[src/rtl/one_round_permutation_if.sv]
// Slice-level bus between the cipher core and the bit-serial Ascon-style permutation.
// The master drives the load, constant and start signals; the slave returns the output slice.
interface one_round_permutation_if;
    logic [4:0] input_data;
    logic       constant;
    logic       start_permutation;
    logic [3:0] iteration;
    logic [4:0] output_data;

    modport master (
        output input_data,
        output constant,
        output start_permutation,
        output iteration,
        input  output_data
    );

    modport slave (
        input  input_data,
        input  constant,
        input  start_permutation,
        input  iteration,
        output output_data
    );
endinterface

[src/rtl/one_round_permutation.sv]
// Bit-serial Ascon-style permutation over five 64-bit lanes: serial load, serial
// constant-add plus S-box, one-cycle parallel diffusion, then a serial rotate-out.
module one_round_permutation #(
    parameter bit FIRST_ROUND_LOAD = 1'b1
) (
    input logic                    clk,
    input logic                    rst,
    one_round_permutation_if.slave bus
);

    typedef enum logic [2:0] {
        IDLE = 3'd0,
        LOAD = 3'd1,
        SBOX = 3'd2,
        LIN  = 3'd3,
        OUT  = 3'd4
    } state_t;

    state_t      state_r;
    logic [63:0] x0_r, x1_r, x2_r, x3_r, x4_r;
    logic [5:0]  bit_cnt_r;
    logic [3:0]  rnd_cnt_r;
    logic [3:0]  rounds_r;

    logic [3:0]  iter_sat_s;
    logic [3:0]  rnd_next_s;
    logic [4:0]  sbox_in_s;
    logic [4:0]  sbox_out_s;

    function automatic logic [4:0] sbox5(input logic [4:0] idx);
        logic [4:0] res;
        case (idx)
            5'h00: res = 5'h04;  5'h01: res = 5'h0b;  5'h02: res = 5'h1f;  5'h03: res = 5'h14;
            5'h04: res = 5'h1a;  5'h05: res = 5'h15;  5'h06: res = 5'h09;  5'h07: res = 5'h02;
            5'h08: res = 5'h1b;  5'h09: res = 5'h05;  5'h0a: res = 5'h08;  5'h0b: res = 5'h12;
            5'h0c: res = 5'h1d;  5'h0d: res = 5'h03;  5'h0e: res = 5'h06;  5'h0f: res = 5'h1c;
            5'h10: res = 5'h1e;  5'h11: res = 5'h13;  5'h12: res = 5'h07;  5'h13: res = 5'h0e;
            5'h14: res = 5'h00;  5'h15: res = 5'h0d;  5'h16: res = 5'h11;  5'h17: res = 5'h18;
            5'h18: res = 5'h10;  5'h19: res = 5'h0c;  5'h1a: res = 5'h01;  5'h1b: res = 5'h19;
            5'h1c: res = 5'h16;  5'h1d: res = 5'h0a;  5'h1e: res = 5'h0f;  5'h1f: res = 5'h17;
            default: res = 5'h00;
        endcase
        return res;
    endfunction

    // Round-count saturation, S-box slice datapath and round-counter increment
    always_comb begin
        iter_sat_s = bus.iteration;
        if (bus.iteration > 4'd12) begin
            iter_sat_s = 4'd12;
        end else begin
            iter_sat_s = bus.iteration;
        end
        sbox_in_s  = {x0_r[63], x1_r[63], x2_r[63] ^ bus.constant, x3_r[63], x4_r[63]};
        sbox_out_s = sbox5(sbox_in_s);
        rnd_next_s = rnd_cnt_r + 4'd1;
    end

    // Output slice is the lane MSBs while streaming, quiet otherwise
    assign bus.output_data = (state_r == OUT) ? {x0_r[63], x1_r[63], x2_r[63], x3_r[63], x4_r[63]}
                                              : 5'd0;

    // Phase sequencer and lane datapath
    always_ff @(posedge clk) begin
        if (rst) begin
            state_r   <= IDLE;
            x0_r      <= 64'd0;
            x1_r      <= 64'd0;
            x2_r      <= 64'd0;
            x3_r      <= 64'd0;
            x4_r      <= 64'd0;
            bit_cnt_r <= 6'd0;
            rnd_cnt_r <= 4'd0;
            rounds_r  <= 4'd0;
        end else begin
            case (state_r)
                IDLE: begin
                    if (bus.start_permutation) begin
                        rounds_r  <= iter_sat_s;
                        rnd_cnt_r <= 4'd0;
                        if (FIRST_ROUND_LOAD) begin
                            // The start cycle already captures the first load slice
                            x0_r      <= {x0_r[62:0], bus.input_data[4]};
                            x1_r      <= {x1_r[62:0], bus.input_data[3]};
                            x2_r      <= {x2_r[62:0], bus.input_data[2]};
                            x3_r      <= {x3_r[62:0], bus.input_data[1]};
                            x4_r      <= {x4_r[62:0], bus.input_data[0]};
                            bit_cnt_r <= 6'd1;
                            state_r   <= LOAD;
                        end else begin
                            bit_cnt_r <= 6'd0;
                            state_r   <= (iter_sat_s == 4'd0) ? OUT : SBOX;
                        end
                    end else begin
                        bit_cnt_r <= 6'd0;
                    end
                end
                LOAD: begin
                    x0_r      <= {x0_r[62:0], bus.input_data[4]};
                    x1_r      <= {x1_r[62:0], bus.input_data[3]};
                    x2_r      <= {x2_r[62:0], bus.input_data[2]};
                    x3_r      <= {x3_r[62:0], bus.input_data[1]};
                    x4_r      <= {x4_r[62:0], bus.input_data[0]};
                    bit_cnt_r <= bit_cnt_r + 6'd1;
                    if (bit_cnt_r == 6'd63) begin
                        state_r <= (rounds_r == 4'd0) ? OUT : SBOX;
                    end else begin
                        state_r <= LOAD;
                    end
                end
                SBOX: begin
                    x0_r      <= {x0_r[62:0], sbox_out_s[4]};
                    x1_r      <= {x1_r[62:0], sbox_out_s[3]};
                    x2_r      <= {x2_r[62:0], sbox_out_s[2]};
                    x3_r      <= {x3_r[62:0], sbox_out_s[1]};
                    x4_r      <= {x4_r[62:0], sbox_out_s[0]};
                    bit_cnt_r <= bit_cnt_r + 6'd1;
                    state_r   <= (bit_cnt_r == 6'd63) ? LIN : SBOX;
                end
                LIN: begin
                    x0_r      <= x0_r ^ {x0_r[18:0], x0_r[63:19]} ^ {x0_r[27:0], x0_r[63:28]};
                    x1_r      <= x1_r ^ {x1_r[60:0], x1_r[63:61]} ^ {x1_r[38:0], x1_r[63:39]};
                    x2_r      <= x2_r ^ {x2_r[0],    x2_r[63:1]}  ^ {x2_r[5:0],  x2_r[63:6]};
                    x3_r      <= x3_r ^ {x3_r[9:0],  x3_r[63:10]} ^ {x3_r[16:0], x3_r[63:17]};
                    x4_r      <= x4_r ^ {x4_r[6:0],  x4_r[63:7]}  ^ {x4_r[40:0], x4_r[63:41]};
                    rnd_cnt_r <= rnd_next_s;
                    bit_cnt_r <= 6'd0;
                    state_r   <= (rnd_next_s == rounds_r) ? OUT : SBOX;
                end
                OUT: begin
                    // Rotating keeps the final state intact for continuation runs
                    x0_r      <= {x0_r[62:0], x0_r[63]};
                    x1_r      <= {x1_r[62:0], x1_r[63]};
                    x2_r      <= {x2_r[62:0], x2_r[63]};
                    x3_r      <= {x3_r[62:0], x3_r[63]};
                    x4_r      <= {x4_r[62:0], x4_r[63]};
                    bit_cnt_r <= bit_cnt_r + 6'd1;
                    state_r   <= (bit_cnt_r == 6'd63) ? IDLE : OUT;
                end
                default: begin
                    state_r   <= IDLE;
                    bit_cnt_r <= 6'd0;
                    rnd_cnt_r <= 4'd0;
                end
            endcase
        end
    end

endmodule

[src/flat_wrapper.sv]
// flat-port wrapper written by rule: the top's interface ports become plain ports
module one_round_permutation_flat 
#(
    parameter bit FIRST_ROUND_LOAD = 1'b1
)
  (clk, rst, bus_input_data, bus_constant, bus_start_permutation, bus_iteration, bus_output_data);
  one_round_permutation_if bus_i ();
  input logic clk;
  input logic rst;
  input wire logic [$bits(bus_i.input_data)-1:0] bus_input_data;
  input wire logic [$bits(bus_i.constant)-1:0] bus_constant;
  input wire logic [$bits(bus_i.start_permutation)-1:0] bus_start_permutation;
  input wire logic [$bits(bus_i.iteration)-1:0] bus_iteration;
  output wire logic [$bits(bus_i.output_data)-1:0] bus_output_data;
  assign bus_i.input_data = bus_input_data;
  assign bus_i.constant = bus_constant;
  assign bus_i.start_permutation = bus_start_permutation;
  assign bus_i.iteration = bus_iteration;
  assign bus_output_data = bus_i.output_data;
  one_round_permutation #(.FIRST_ROUND_LOAD(FIRST_ROUND_LOAD)) u_core (.clk(clk), .rst(rst), .bus(bus_i));
endmodule
[config.mk]
export PLATFORM = ihp-sg13g2
export DESIGN_NAME = one_round_permutation_flat
export DESIGN_NICKNAME = d
export VERILOG_FILES = /design/src/rtl/one_round_permutation_if.sv /design/src/rtl/one_round_permutation.sv /design/src/flat_wrapper.sv
export SDC_FILE = /design/constraint.sdc
export NUM_CORES = 1
export LEC_CHECK = 0
export BUFFER_PORTS_ARGS = -buffer_cell sg13g2_buf_2
export CORE_UTILIZATION = 60
export DETAILED_ROUTE_END_ITERATION = 12
export PLACE_DENSITY = 0.82
export SYNTH_ARGS = -nofsm -noshare
export SYNTH_HDL_FRONTEND = slang
export SYNTH_SLANG_ARGS = --single-unit
[constraint.sdc]
create_clock -name clk -period 1.8 [get_ports clk]
set_clock_uncertainty 0.1 [all_clocks]
set_input_delay 0.27 -clock clk [delete_from_list [all_inputs] [get_ports clk]]
set_output_delay 0.27 -clock clk [all_outputs]
set_load 0.1 [all_outputs]
Word level (Yosys, flattened, before mapping)
Memories as Yosys holds them, arrays and structs flattened.
Cells that the tools add are included.

operators by class
  muxes and demuxes = 23
  bitwise gates (word level) = 12
  div/mod/pow operators = 0
  add/sub/neg operators = 2
  equality and inequality tests = 7
  magnitude comparators = 1
  reduce and logical (&&, ||, !) cells = 7
  shift-type cells = 0
  multipliers = 0

operators with widths
  kind                                                   number
  one-hot mux 64 bit (5 select lines)                    5
  XOR 64 bit                                             10
  2-to-1 mux 64 bit                                      5
  2-to-1 mux 3 bit                                       5
  one-hot mux 3 bit (5 select lines)                     1
  one-hot mux 4 bit (3 select lines)                     1
  one-hot mux 6 bit (2 select lines)                     1
  2-to-1 mux 4 bit                                       2
  adder 6 x 1 -> 6 bit (second input constant)           1
  == test 3 x 2 -> 1 bit (second input constant)         2
  == test 6 bit (second input constant)                  1
  AND reduction 2 bit                                    3
  2-to-1 mux 5 bit                                       1
  nonzero test 5 bit                                     1
  adder 4 x 1 -> 4 bit (second input constant)           1
  == test 4 bit                                          1
  greater-than comparator 4 bit (second input constant)  1
  logical NOT 4 bit                                      1
  == test 3 x 1 -> 1 bit (second input constant)         1
  == test 3 bit (second input constant)                  1
  logical NOT 3 bit                                      1
  OR reduction 3 bit                                     1
  2-to-1 mux 1 bit                                       2
  != test 2 bit (second input constant)                  1
  2 further kinds                                        2

word-level totals
  register bits = 337
  input port bits = 13
  ROM bits = 160
  output and inout bits = 5
  memories = 1
  RAM bits = 0
  bits in latches = 0

memory list
  memory            depth  bits a word  read ports  clocked after Yosys merged registers in  write ports  RTL line                     source
  (name not given)  32     5            1           0                                        0            one_round_permutation.sv:32  case (idx)

Logic depth before layout (Yosys ltp)
Gate-level depths: netlist of the first run.

  word-level depth = 4
  depth in mapped cells = 11
  gate-level depth less buffers = 5

Least setup slack after synthesis of the first run
OpenSTA, ideal clock, no wires.

  kind = register -> register
  from = register u_core.state_r[2]
  to = register u_core.x3_r[0]
  data arrival time = 1.805 ns
  buffers on the path = 3
  setup time = 0.123 ns
  path slack = -0.228 ns
  cell stages (with the launch flop) = 9
  data required time = 1.577 ns
  cell sequence = dfrbpq_1 buf_16 buf_4 nand2b_1 buf_4 nor3_1 a21oi_1 and4_1 a21oi_1

on the way
  longest elaborated chain between the ends = 3
  elaborated cells between the ends (all ways) = 9
  those cells by class = 5 x eq/ne; 1 x mux; 3 x reduce/logical

RTL lines
  what                                                                  RTL line                      source
  start: declaration                                                    one_round_permutation.sv:19   state_t state_r;
  start signal: assignment                                              one_round_permutation.sv:92   state_r <= (iter_sat_s == 4'd0) ? OUT : SBOX;
  start signal: assignment                                              one_round_permutation.sv:106  state_r <= (rounds_r == 4'd0) ? OUT : SBOX;
  start signal: assignment                                              one_round_permutation.sv:118  state_r <= (bit_cnt_r == 6'd63) ? LIN : SBOX;
  == test 3 x 2 -> 1 bit (tied with other cells)                        one_round_permutation.sv:76   case (state_r)
  nonzero test 5 bit (no line) / != test 2 bit (equally long branches)  -
  AND reduction 2 bit (no line)                                         -
  end signal: assignment                                                one_round_permutation.sv:86   x3_r <= {x3_r[62:0], bus.input_data[1]};
  end signal: assignment                                                one_round_permutation.sv:102  x3_r <= {x3_r[62:0], bus.input_data[1]};
  end signal: assignment                                                one_round_permutation.sv:115  x3_r <= {x3_r[62:0], sbox_out_s[1]};
  end: declaration                                                      one_round_permutation.sv:20   logic [63:0] x0_r, x1_r, x2_r, x3_r, x4_r;

Several ways; a longest one is shown, not always the timed one.
A chain may end at the register's enable or synchronous reset.

Worst setup path in the final report of the first run
  from = register u_core.state_r[0]
  to = register u_core.x1_r[34]

on the way
  longest elaborated chain between the ends = 3
  elaborated cells between the ends (all ways) = 9
  those cells by class = 5 x eq/ne; 1 x mux; 3 x reduce/logical

RTL lines
  what                                                                  RTL line                      source
  == test 3 x 2 -> 1 bit (tied with other cells)                        one_round_permutation.sv:76
  nonzero test 5 bit (no line) / != test 2 bit (equally long branches)  -
  AND reduction 2 bit (no line)                                         -
  end signal: assignment                                                one_round_permutation.sv:84   x1_r <= {x1_r[62:0], bus.input_data[3]};
  end signal: assignment                                                one_round_permutation.sv:100  x1_r <= {x1_r[62:0], bus.input_data[3]};
  end signal: assignment                                                one_round_permutation.sv:113  x1_r <= {x1_r[62:0], sbox_out_s[3]};
  end: declaration                                                      one_round_permutation.sv:20

Several ways; a longest one is shown, not always the timed one.

==> results of run 1 <==
-- through the flow --
step | hold WS, ps | total power, mW | setup TNS, ps
after floorplan | 192 | 11.4 | -289
after global placement | 218 | 11.2 | 0
after detailed placement | 225 | 11.3 | 0
after global routing | 28.6 | 18.7 | 0
final | 80.6 | 18.3 | 0
after CTS | 20.4 | 18.3 | 0
-- cell type report --
type	count	share of cell area
Clock buffer	58	0.0491
Sequential cell	337	0.308
Inverter	322	0.0328
Clock inverter	1	0.000102
Timing Repair Buffer	479	0.0733
Multi-Input combinational cell	2369	0.491
Tie cell	337	0.0456
-- state kept, by name (all words and copies together), names as in the netlist --
signal,flops
u_core.x1_r,64
u_core.rounds_r,4
u_core.state_r,3
u_core.x4_r,64
u_core.x0_r,64
u_core.x3_r,64
u_core.rnd_cnt_r,4
u_core.bit_cnt_r,6
u_core.x2_r,64
-- placed cells by master (no fill, tap or decap), types with 15 or more instances in the layout --
cell	netlist	final
a21oi_2	435	435
dfrbpq_1	337	337
xnor2_1	19	19
nor2_1	35	35
nor2_2	296	296
buf_16	69	58
a21oi_1	212	212
buf_1	177	370
nor3_1	16	15
nand2_1	331	331
o21ai_1	330	330
xor2_1	321	321
tiehi	1	337
buf_2	58	84
nand4_1	318	318
inv_1	320	321
-- layer usage --
metal | global-route usage | vias up
Metal2 | 0.257 | 10700
Metal3 | 0.160 | 839
Metal1 | - | 12300
Metal4 | 0.00428 | 14
Metal5 | 0.0000590 | -
-- power groups by stage --
| stage | Combinational, mW | Sequential, mW | Clock, mW |
|---|---|---|---|
| 6_report | 1.00 | 10.2 | 7.07 |
| 5_1_grt | 1.10 | 10.2 | 7.40 |
| 4_1_cts | 0.975 | 10.2 | 7.11 |
| 3_5_place_dp | 0.967 | 10.3 | 0 |
| 3_3_place_gp | 0.950 | 10.3 | 0 |
| 2_1_floorplan | 1.12 | 10.3 | 0 |
-- critical path, delay by kind of cell, from the launching register on --
kind / cells / cell delay (ps)
AND/OR/NAND/NOR: 3 / 510
buffers and inverters: 3 / 560
flip-flops: 1 / 240
AO/OA/AOI/OAI: 2 / 150
-- kinds of logic after synthesis --
logic type / count (synthesis) / share of synthesized area
flops: 337 / 0.298
xor+xnor: 340 / 0.0889
buf+inv: 911 / 0.228
compound gates: 988 / 0.205
other cells: 1 / 0.000131
simple gates: 1036 / 0.179
mux: 5 / 0.00163
-- worst min path at each step --
stage,to,slack (ps),cells after the start
after CTS,u_core.rounds_r[2],20,3
after global placement,u_core.rnd_cnt_r[3],220,2
after detailed placement,u_core.rnd_cnt_r[3],230,2
final,u_core.rounds_r[2],80,3
after global routing,u_core.rounds_r[2],30,3
after floorplan,u_core.rounds_r[1],190,2
-- what timing repair did --
item | in CTS | in global routing
setup buffers | 3 | 0
gates cloned | 0 | 0
setup endpoints to repair | 3 | 2
gates resized for setup | 0 | 2
==> metrics.cfg, run 1 <==
[route]
routed-via-count = 23800
wirelength_um = 91900
postRouteAntennaNets = 0
wl_metal2_um = 47000
top_layer_used = Metal5
routedWlPerCell_um = 23.5
drc = 0
first_pass_iters = 5
drtIter0Drc = 1745
metal3_length_um = 40000
routed-wl-metal4_um = 4790
vias_per_cell = 6.11

[floorplanning]
die_y_um = 339
fp-row-count = 80
die-area_mm2 = 0.115
core_area_mm2 = 0.0919
initial_utilization = 0.604
taps = 0
die_w_um = 339
io_pins = 18

[placed_design]
gp_congestion = 0.465
dp_hpwl_um = 68800
numPortBuffers = 17
pre_cts_slack_ps = 135
placed_area_mm2 = 0.0509
place_inst = 3841

[power]
netSwitchingFraction = 0.173
p_int_mw = 15.1
ir_worst_vdd_v = 0.0140
p_seq_frac = 0.559
p_leak_nw = 2690
p_sw_mw = 3.16
power_frac_clock = 0.387
pwr-share-comb = 0.055
power.density_mw_per_mm2 = 341

[finish]
fin_cells = 3903
antenna_cells = 0
nFillCells = 4899
stdcell_area_mm2 = 0.0536
area_growth_syn_to_layout_pct = -3.37
regArea_mm2 = 0.0165
multiInputGateArea_mm2 = 0.0263
post-route-util = 0.584
drive_gt1_frac = 0.233
nNetsFinal = 3911

[worst_hold_path]
min_path_type = in2reg
hp-start = bus_iteration[2]

[logic_synthesis]
yosys_warnings = 1
syn_avg_cell_area_um2 = 15.3
synth_top_area_cell = dfrbpq_1
synthFlopType = dfrbpq_1
ys_types = 38
yosysTopAreaCellShare = 0.298
syn_inst = 3618
netlist_area_mm2 = 0.0555
synth_seq_cells = 337
synth_common_cells = 435 x a21oi_2, 337 x dfrbpq_1, 331 x nand2_1
ys_seq_area_frac = 0.298
yosysMostFrequentCell = a21oi_2
synth_area_leaders = dfrbpq_1 30%, a21oi_2 11%, buf_8 8.5%, xor2_1 8.4%, nand4_1 6.2%

[sta]
rsz0062_at_grt = no
max_freq_mhz = 593
fin_crit_sh = 0.937
worst_pin_slew_ps = 305
hold_violations = 0
fin_crit_ps = 1690
setup_slack_ps = 113
maxSlewViolCount = 0
drv_fanout = 0
setup_viol = 0
slew_headroom = 0.879

[grt]
grt_pass1_wl_um = 151000
grtUsageTotal = 0.103
grt_start_max_net_pins = 9
grt_pass1_vias = 23600
antenna_found_initial = 0
overflow = 0

[critical_path]
critPathRequiredTime_ps = 1860
reg2reg_depth = 8
path_cells = nor2b_2 -> buf_2 -> buf_2 -> buf_1 -> nand4_1 -> a21oi_2 -> a21oi_2 -> nor2_2
crit_path_end = u_core.x1_r[34]
r2r-end = u_core.x1_r[34]
rrSetupSlack_ps = 110
crit_slowest_cell = nor2b_2
end_kind = flop
max_stage_delay_ps = 270
path_class = reg2reg
critPathMaxFanout = 8
r2r_start = u_core.state_r[0]
start_kind = flop
critical_path_arrival_ps = 1750
startpoint = u_core.state_r[0]

[cts]
clock_latency_ps = 280
numClockSinks = 337
htreeDepth = 3
cts_hold_buf = 0
clk_pin_slew_worst_paths_ps = 30
numCtsBuffers = 52
clock-root-buffer = buf_16
clock_path_buffers = 3
cts_tree = done

[job]
drv_cap = 0

[run_status]
status = finished clean

Power figures use the tool's default switching activity.
==> run 2, diff against run 1 <==
CORE_UTILIZATION = 59   (was 60)
GPL_ROUTABILITY_DRIVEN = 0   (was default)
PLACE_DENSITY = 0.84   (was 0.82)
clock period = 1.5 ns   (was 1.8 ns; I/O delays follow)
==> metrics.cfg, run 2 (synthesized netlist as in run 1, its figures left out) <==
[grt]
grtUsageTotal = 0.106  ; was 0.103
grt_pass1_wl_um = 156000  ; was 151000 um
grt_pass1_vias = 24000  ; was 23600
antenna_found_initial = 0  ; unchanged
grt_start_max_net_pins = 9  ; unchanged
overflow = 0  ; unchanged

[placed_design]
place_inst = 3855  ; was 3841
dp_hpwl_um = 71300  ; was 68800 um
numPortBuffers = 17  ; unchanged

[route]
routedWlPerCell_um = 24.5  ; was 23.5 um
postRouteAntennaNets = 0  ; unchanged
wirelength_um = 96300  ; was 91900 um
wl_metal2_um = 50000  ; was 47000 um
drc = 0  ; unchanged
first_pass_iters = 5  ; unchanged
routed-via-count = 24700  ; was 23800
metal3_length_um = 39100  ; was 40000 um
routed-wl-metal4_um = 7130  ; was 4790 um
vias_per_cell = 6.29  ; was 6.11
drtIter0Drc = 1900  ; was 1745

[critical_path]
critical_path_arrival_ps = 1530  ; was 1750 ps
critPathMaxFanout = 8  ; unchanged
end_kind = flop  ; unchanged
r2r-end = u_core.x0_r[7]  ; was u_core.x1_r[34]
start_kind = flop  ; unchanged
crit_slowest_cell = dfrbpq_2  ; was nor2b_2
r2r_start = u_core.state_r[0]  ; unchanged
reg2reg_depth = 9  ; was 8
critPathTopFamily = buffers and inverters  ; unchanged
max_stage_delay_ps = 210  ; was 270 ps
path_cells = buf_2 -> nor2b_2 -> buf_8 -> buf_8 -> buf_1 -> nand4_1 -> a21oi_2 -> a21oi_2 -> nor2_2  ; was nor2b_2 -> buf_2 -> buf_2 -> buf_1 -> nand4_1 -> a21oi_2 -> a21oi_2 -> nor2_2
critPathRequiredTime_ps = 1560  ; was 1860 ps
path_buf_inv = 4  ; was 3
rrSetupSlack_ps = 30  ; was 110 ps
path_class = reg2reg  ; unchanged

[finish]
nNetsFinal = 3934  ; was 3911
antenna_cells = 0  ; unchanged
fin_cells = 3926  ; was 3903
area_growth_syn_to_layout_pct = -0.0589  ; was -3.37%
drive_gt1_frac = 0.274  ; was 0.233
final_cell_mix = 441 x a21oi_2, 337 x tiehi, 333 x dfrbpq_1  ; was 435 x a21oi_2, 370 x buf_1, 337 x dfrbpq_1, 337 x tiehi, 331 x nand2_1
layout_commonest_cell = a21oi_2  ; unchanged

[cts]
clock_path_buffers = 3  ; unchanged
clock-root-buffer = buf_16  ; unchanged
cts_tree = done  ; unchanged
clock_latency_ps = 280  ; about the same
numClockSinks = 337  ; unchanged
htreeDepth = 3  ; unchanged
clk_pin_slew_worst_paths_ps = 30  ; about the same
numCtsBuffers = 52  ; unchanged

[sta]
rsz0062_at_grt = yes  ; was no
drv_fanout = 0  ; unchanged
maxSlewViolCount = 0  ; unchanged
fin_crit_ps = 1470  ; was 1690 ps
slew_headroom = 0.865  ; was 0.879
max_freq_mhz = 679  ; was 593 MHz
hold_violations = 0  ; unchanged
tns_ps = 0  ; unchanged
worst_pin_slew_ps = 338  ; was 305 ps
fin_crit_sh = 0.982  ; was 0.937
setup_viol = 0  ; unchanged

[floorplanning]
taps = 0  ; unchanged
die_y_um = 342  ; was 339 um
fp-row-count = 80  ; unchanged
initial_utilization = 0.599  ; was 0.604
die_w_um = 342  ; was 339 um
io_pins = 18  ; unchanged
die-area_mm2 = 0.117  ; was 0.115 mm2
core_area_mm2 = 0.0926  ; was 0.0919 mm2

[worst_hold_path]
holdPathEnd = u_core.rounds_r[1]  ; was u_core.rounds_r[2]
hp-start = bus_iteration[1]  ; was bus_iteration[2]
min_path_type = in2reg  ; unchanged
worstHoldPathCells = 3  ; unchanged

[power]
ir_worst_vdd_v = 0.0223  ; was 0.0140 V
p_leak_nw = 2700  ; was 2690 nW
power.density_mw_per_mm2 = 400  ; was 341 mW/mm2

[job]
drv_cap = 0  ; unchanged

[run_status]
status = finished clean  ; unchanged

run 2: report_power, final:
part / switching, mW / internal, mW
Combinational: 0.930 / 0.477
Sequential: 0.0406 / 12.2
Clock: 2.87 / 5.62
run 2: worst max path at each step:
stage	startpoint	endpoint	slack, ps	cells after the start
floorplan	u_core.state_r[1]	bus_output_data[0]	-330	5
global placement	bus_start_permutation	u_core.x2_r[2]	70	9
detailed placement	u_core.state_r[2]	u_core.x3_r[59]	-40	10
CTS	u_core.state_r[0]	bus_output_data[4]	-40	5
global route	u_core.state_r[0]	u_core.x0_r[7]	-70	9
finish	u_core.state_r[0]	u_core.x0_r[7]	30	9
run 2: tightest hold or removal path, stage by stage:
cell and delay, ps:
buf_2 60, nand4_1 50, a21oi_1 70
run 2: layout make-up:
class                   instances  area (um2)
clock buffers                  58        2630
clock inverters                 1        5.44
fillers                      4708       37200
inverters                     322        1760
multi-input cells            2369       26400
flip-flops and latches        337       16500
tie cells                     337        2450
repair buffers                502        5700
run 2: repair_timing:
item,4_1_cts,5_1_grt
endpoints found under the hold margin,2,1
endpoints found under the setup margin,19,251
hold buffers,2,1
pin swaps,1,84
setup buffers,6,5
resized for setup,14,122
run 2: per-layer routing:
metal	part of all wire	global-route usage
Metal5	0.00057	0
Metal4	0.074	0.00741
Metal3	0.41	0.154
Metal2	0.52	0.276
run 2: metrics by stage:
step                power [mW]  hold slack [ps]  instance area, um2  setup WS, ps  utilization
detailed placement        13.6              218               52100         -42.3        0.563
CTS                       22.1            0.811               54900         -36.9        0.593
floorplan                 13.7              192               57900          -327            -
global route              22.7             3.95               55500         -73.9        0.599
global placement          13.6              208               52100          66.0        0.563
finish                    22.2             61.4               55500          27.1        0.599
==> run 3, diff against run 2 <==
CORE_UTILIZATION = 60   (was 59)
PLACE_DENSITY = 0.82   (was 0.84)
clock period = 1.9 ns   (was 1.5 ns; I/O delays follow)
==> metrics.cfg, run 3 (synthesized netlist as in run 1, its figures left out) <==
[run_status]
status = finished clean  ; unchanged

[critical_path]
max_stage_delay_ps = 270  ; was 210 ps
crit_slowest_cell = nor3_1  ; was dfrbpq_2
critPathMaxFanout = 8  ; unchanged
r2r-end = u_core.x2_r[37]  ; was u_core.x0_r[7]
start_kind = flop  ; unchanged
critical_path_arrival_ps = 1440  ; was 1530 ps
rrSetupSlack_ps = 220  ; was 30 ps
r2r_start = u_core.state_r[1]  ; was u_core.state_r[0]
end_kind = output pin  ; was flop
path_class = reg2out  ; was reg2reg
critPathRequiredTime_ps = 1510  ; was 1560 ps
reg2reg_depth = 9  ; unchanged
path_cells = buf_8 -> buf_1 -> buf_1 -> nor3_1 -> buf_8  ; was buf_2 -> nor2b_2 -> buf_8 -> buf_8 -> buf_1 -> nand4_1 -> a21oi_2 -> a21oi_2 -> nor2_2

[placed_design]
pre_cts_slack_ps = 241  ; was -42.3 ps
dp_hpwl_um = 68600  ; was 71300 um
numPortBuffers = 17  ; unchanged

[sta]
holdWs_ps = 105  ; was 61.4 ps
fin_crit_ps = 1830
setup_viol = 0  ; unchanged
fin_crit_sh = 0.963
tns_ps = 0  ; unchanged
worst_pin_slew_ps = 337  ; was 338 ps
max_freq_mhz = 547
drv_fanout = 0  ; unchanged
setup_slack_ps = 70.6  ; was 27.1 ps
rsz0062_at_grt = yes  ; unchanged
slew_headroom = 0.865  ; about the same
hold_violations = 0  ; unchanged
maxSlewViolCount = 0  ; unchanged

[floorplanning]
initial_utilization = 0.604  ; was 0.599
fp-row-count = 80  ; unchanged
taps = 0  ; unchanged
core_area_mm2 = 0.0919  ; was 0.0926 mm2
io_pins = 18  ; unchanged
die_y_um = 339  ; was 342 um
die_w_um = 339  ; was 342 um
die-area_mm2 = 0.115  ; was 0.117 mm2

[cts]
cts_tree = done  ; unchanged
clk_pin_slew_worst_paths_ps = 20  ; was 30 ps
numClockSinks = 337  ; unchanged
clock_path_buffers = 3  ; unchanged
clock-root-buffer = buf_16  ; unchanged
htreeDepth = 3  ; unchanged
cts_hold_buf = 0  ; was 2
clock_latency_ps = 290  ; was 280 ps
numCtsBuffers = 52  ; unchanged

[grt]
antenna_found_initial = 0  ; unchanged
grt_pass1_wl_um = 149000  ; was 156000 um
overflow = 0  ; unchanged
grtUsageTotal = 0.102  ; was 0.106
grt_pass1_vias = 23100  ; was 24000
grt_start_max_net_pins = 9  ; unchanged

[route]
postRouteAntennaNets = 0  ; unchanged
routed-via-count = 24100  ; was 24700
vias_per_cell = 6.20  ; was 6.29
first_pass_iters = 7  ; was 5
wirelength_um = 92000  ; was 96300 um
metal3_length_um = 39700  ; was 39100 um
drtIter0Drc = 1707  ; was 1900
routed-wl-metal4_um = 4410  ; was 7130 um
wl_metal2_um = 47800  ; was 50000 um
drc = 0  ; unchanged
routedWlPerCell_um = 23.7  ; was 24.5 um
top_layer_used = Metal5  ; unchanged

[power]
p_leak_nw = 2700  ; about the same
power.total_mw = 17.3  ; was 22.2 mW
power.density_mw_per_mm2 = 323  ; was 400 mW/mm2
ir_worst_vdd_v = 0.00799  ; was 0.0223 V

[finish]
nNetsFinal = 3895  ; was 3934
drive_gt1_frac = 0.228  ; was 0.274
area_growth_syn_to_layout_pct = -3.46  ; was -0.0589%
post-route-util = 0.583  ; was 0.599
layout_commonest_cell = a21oi_2  ; unchanged
final_cell_mix = 435 x a21oi_2, 379 x buf_1, 337 x dfrbpq_1, 337 x tiehi, 331 x nand2_1  ; was 441 x a21oi_2, 337 x tiehi, 333 x dfrbpq_1
antenna_cells = 0  ; unchanged

[job]
drv_cap = 0  ; unchanged

[worst_hold_path]
hp-start = bus_iteration[0]  ; was bus_iteration[1]
holdPathEnd = u_core.rounds_r[0]  ; was u_core.rounds_r[1]
min_path_type = in2reg  ; unchanged
worstHoldPathCells = 3  ; unchanged

[run 3: changes by cell type in the layout (fill, tap and decap cells not counted)]
cell | before | now
a21oi_1 | 206 | 212
a21oi_2 | 441 | 435
buf_1 | 240 | 379
buf_16 | 64 | 58
buf_2 | 124 | 57
buf_4 | 58 | 3
buf_8 | 71 | 24
dfrbpq_1 | 333 | 337
dfrbpq_2 | 4 | 0
dlygate4sd3_1 | 3 | 0
inv_1 | 319 | 321
inv_2 | 3 | 1
nor3_1 | 13 | 15
nor3_2 | 7 | 5
[run 3: area by class of cell]
cell class                      instances  area (um2)
Tie cell                              337        2450
Clock buffer                           58        2630
Timing Repair Buffer                  463        3880
Multi-Input combinational cell       2369       26300
Clock inverter                          1        5.44
Inverter                              322        1760
Sequential cell                       337       16500
Fill cell                            4832       38300
[run 3: repair_timing]
| action | 4_1_cts | 5_1_grt |
|---|---|---|
| setup buffers | 0 | 0 |
| resized for setup | 5 | 5 |
| setup endpoints to repair | 3 | 5 |
| endpoints found under the hold margin | 0 | 0 |
[run 3: per-layer routing]
metal | vias to the layer above | GRT usage
Metal4 | 13 | 0.000732
Metal1 | 12200 | -
Metal3 | 927 | 0.157
Metal2 | 10900 | 0.263
Metal5 | - | 0
[run 3: stage by stage]
| step | cell area, um2 | std cells |
|---|---|---|
| after CTS | 53500 | 3887 |
| after detailed placement | 50900 | 3828 |
| final | 53600 | 3887 |
| after global placement | 50900 | 3826 |
| after floorplan | 57900 | 3954 |
| after global routing | 53600 | 3887 |
[run 3: critical path: cells and delay by family, from the launching register on]
kind | cells | cell delay [ps]
AND/OR/NAND/NOR | 1 | 270
flip-flops | 1 | 250
buffers and inverters | 4 | 630
[run 3: worst max path at each step]
stage / startpoint / end / depth (start not counted) / slack (ps)
4_1_cts: u_core.state_r[1] / bus_output_data[0] / 5 / -0.5
6_report: u_core.state_r[1] / bus_output_data[4] / 5 / 70
3_3_place_gp: u_core.state_r[1] / u_core.x3_r[10] / 8 / 290
5_1_grt: u_core.state_r[1] / bus_output_data[4] / 5 / -90
3_5_place_dp: u_core.state_r[0] / u_core.x2_r[6] / 9 / 240
2_1_floorplan: u_core.state_r[1] / bus_output_data[0] / 5 / 10
[run 3: where the power goes]
part	switching [mW]	internal, mW	total (mW)
clock	2.25	4.44	6.69
sequential	0.0343	9.65	9.68
combinational	0.701	0.241	0.942
total	2.98	14.3	17.3
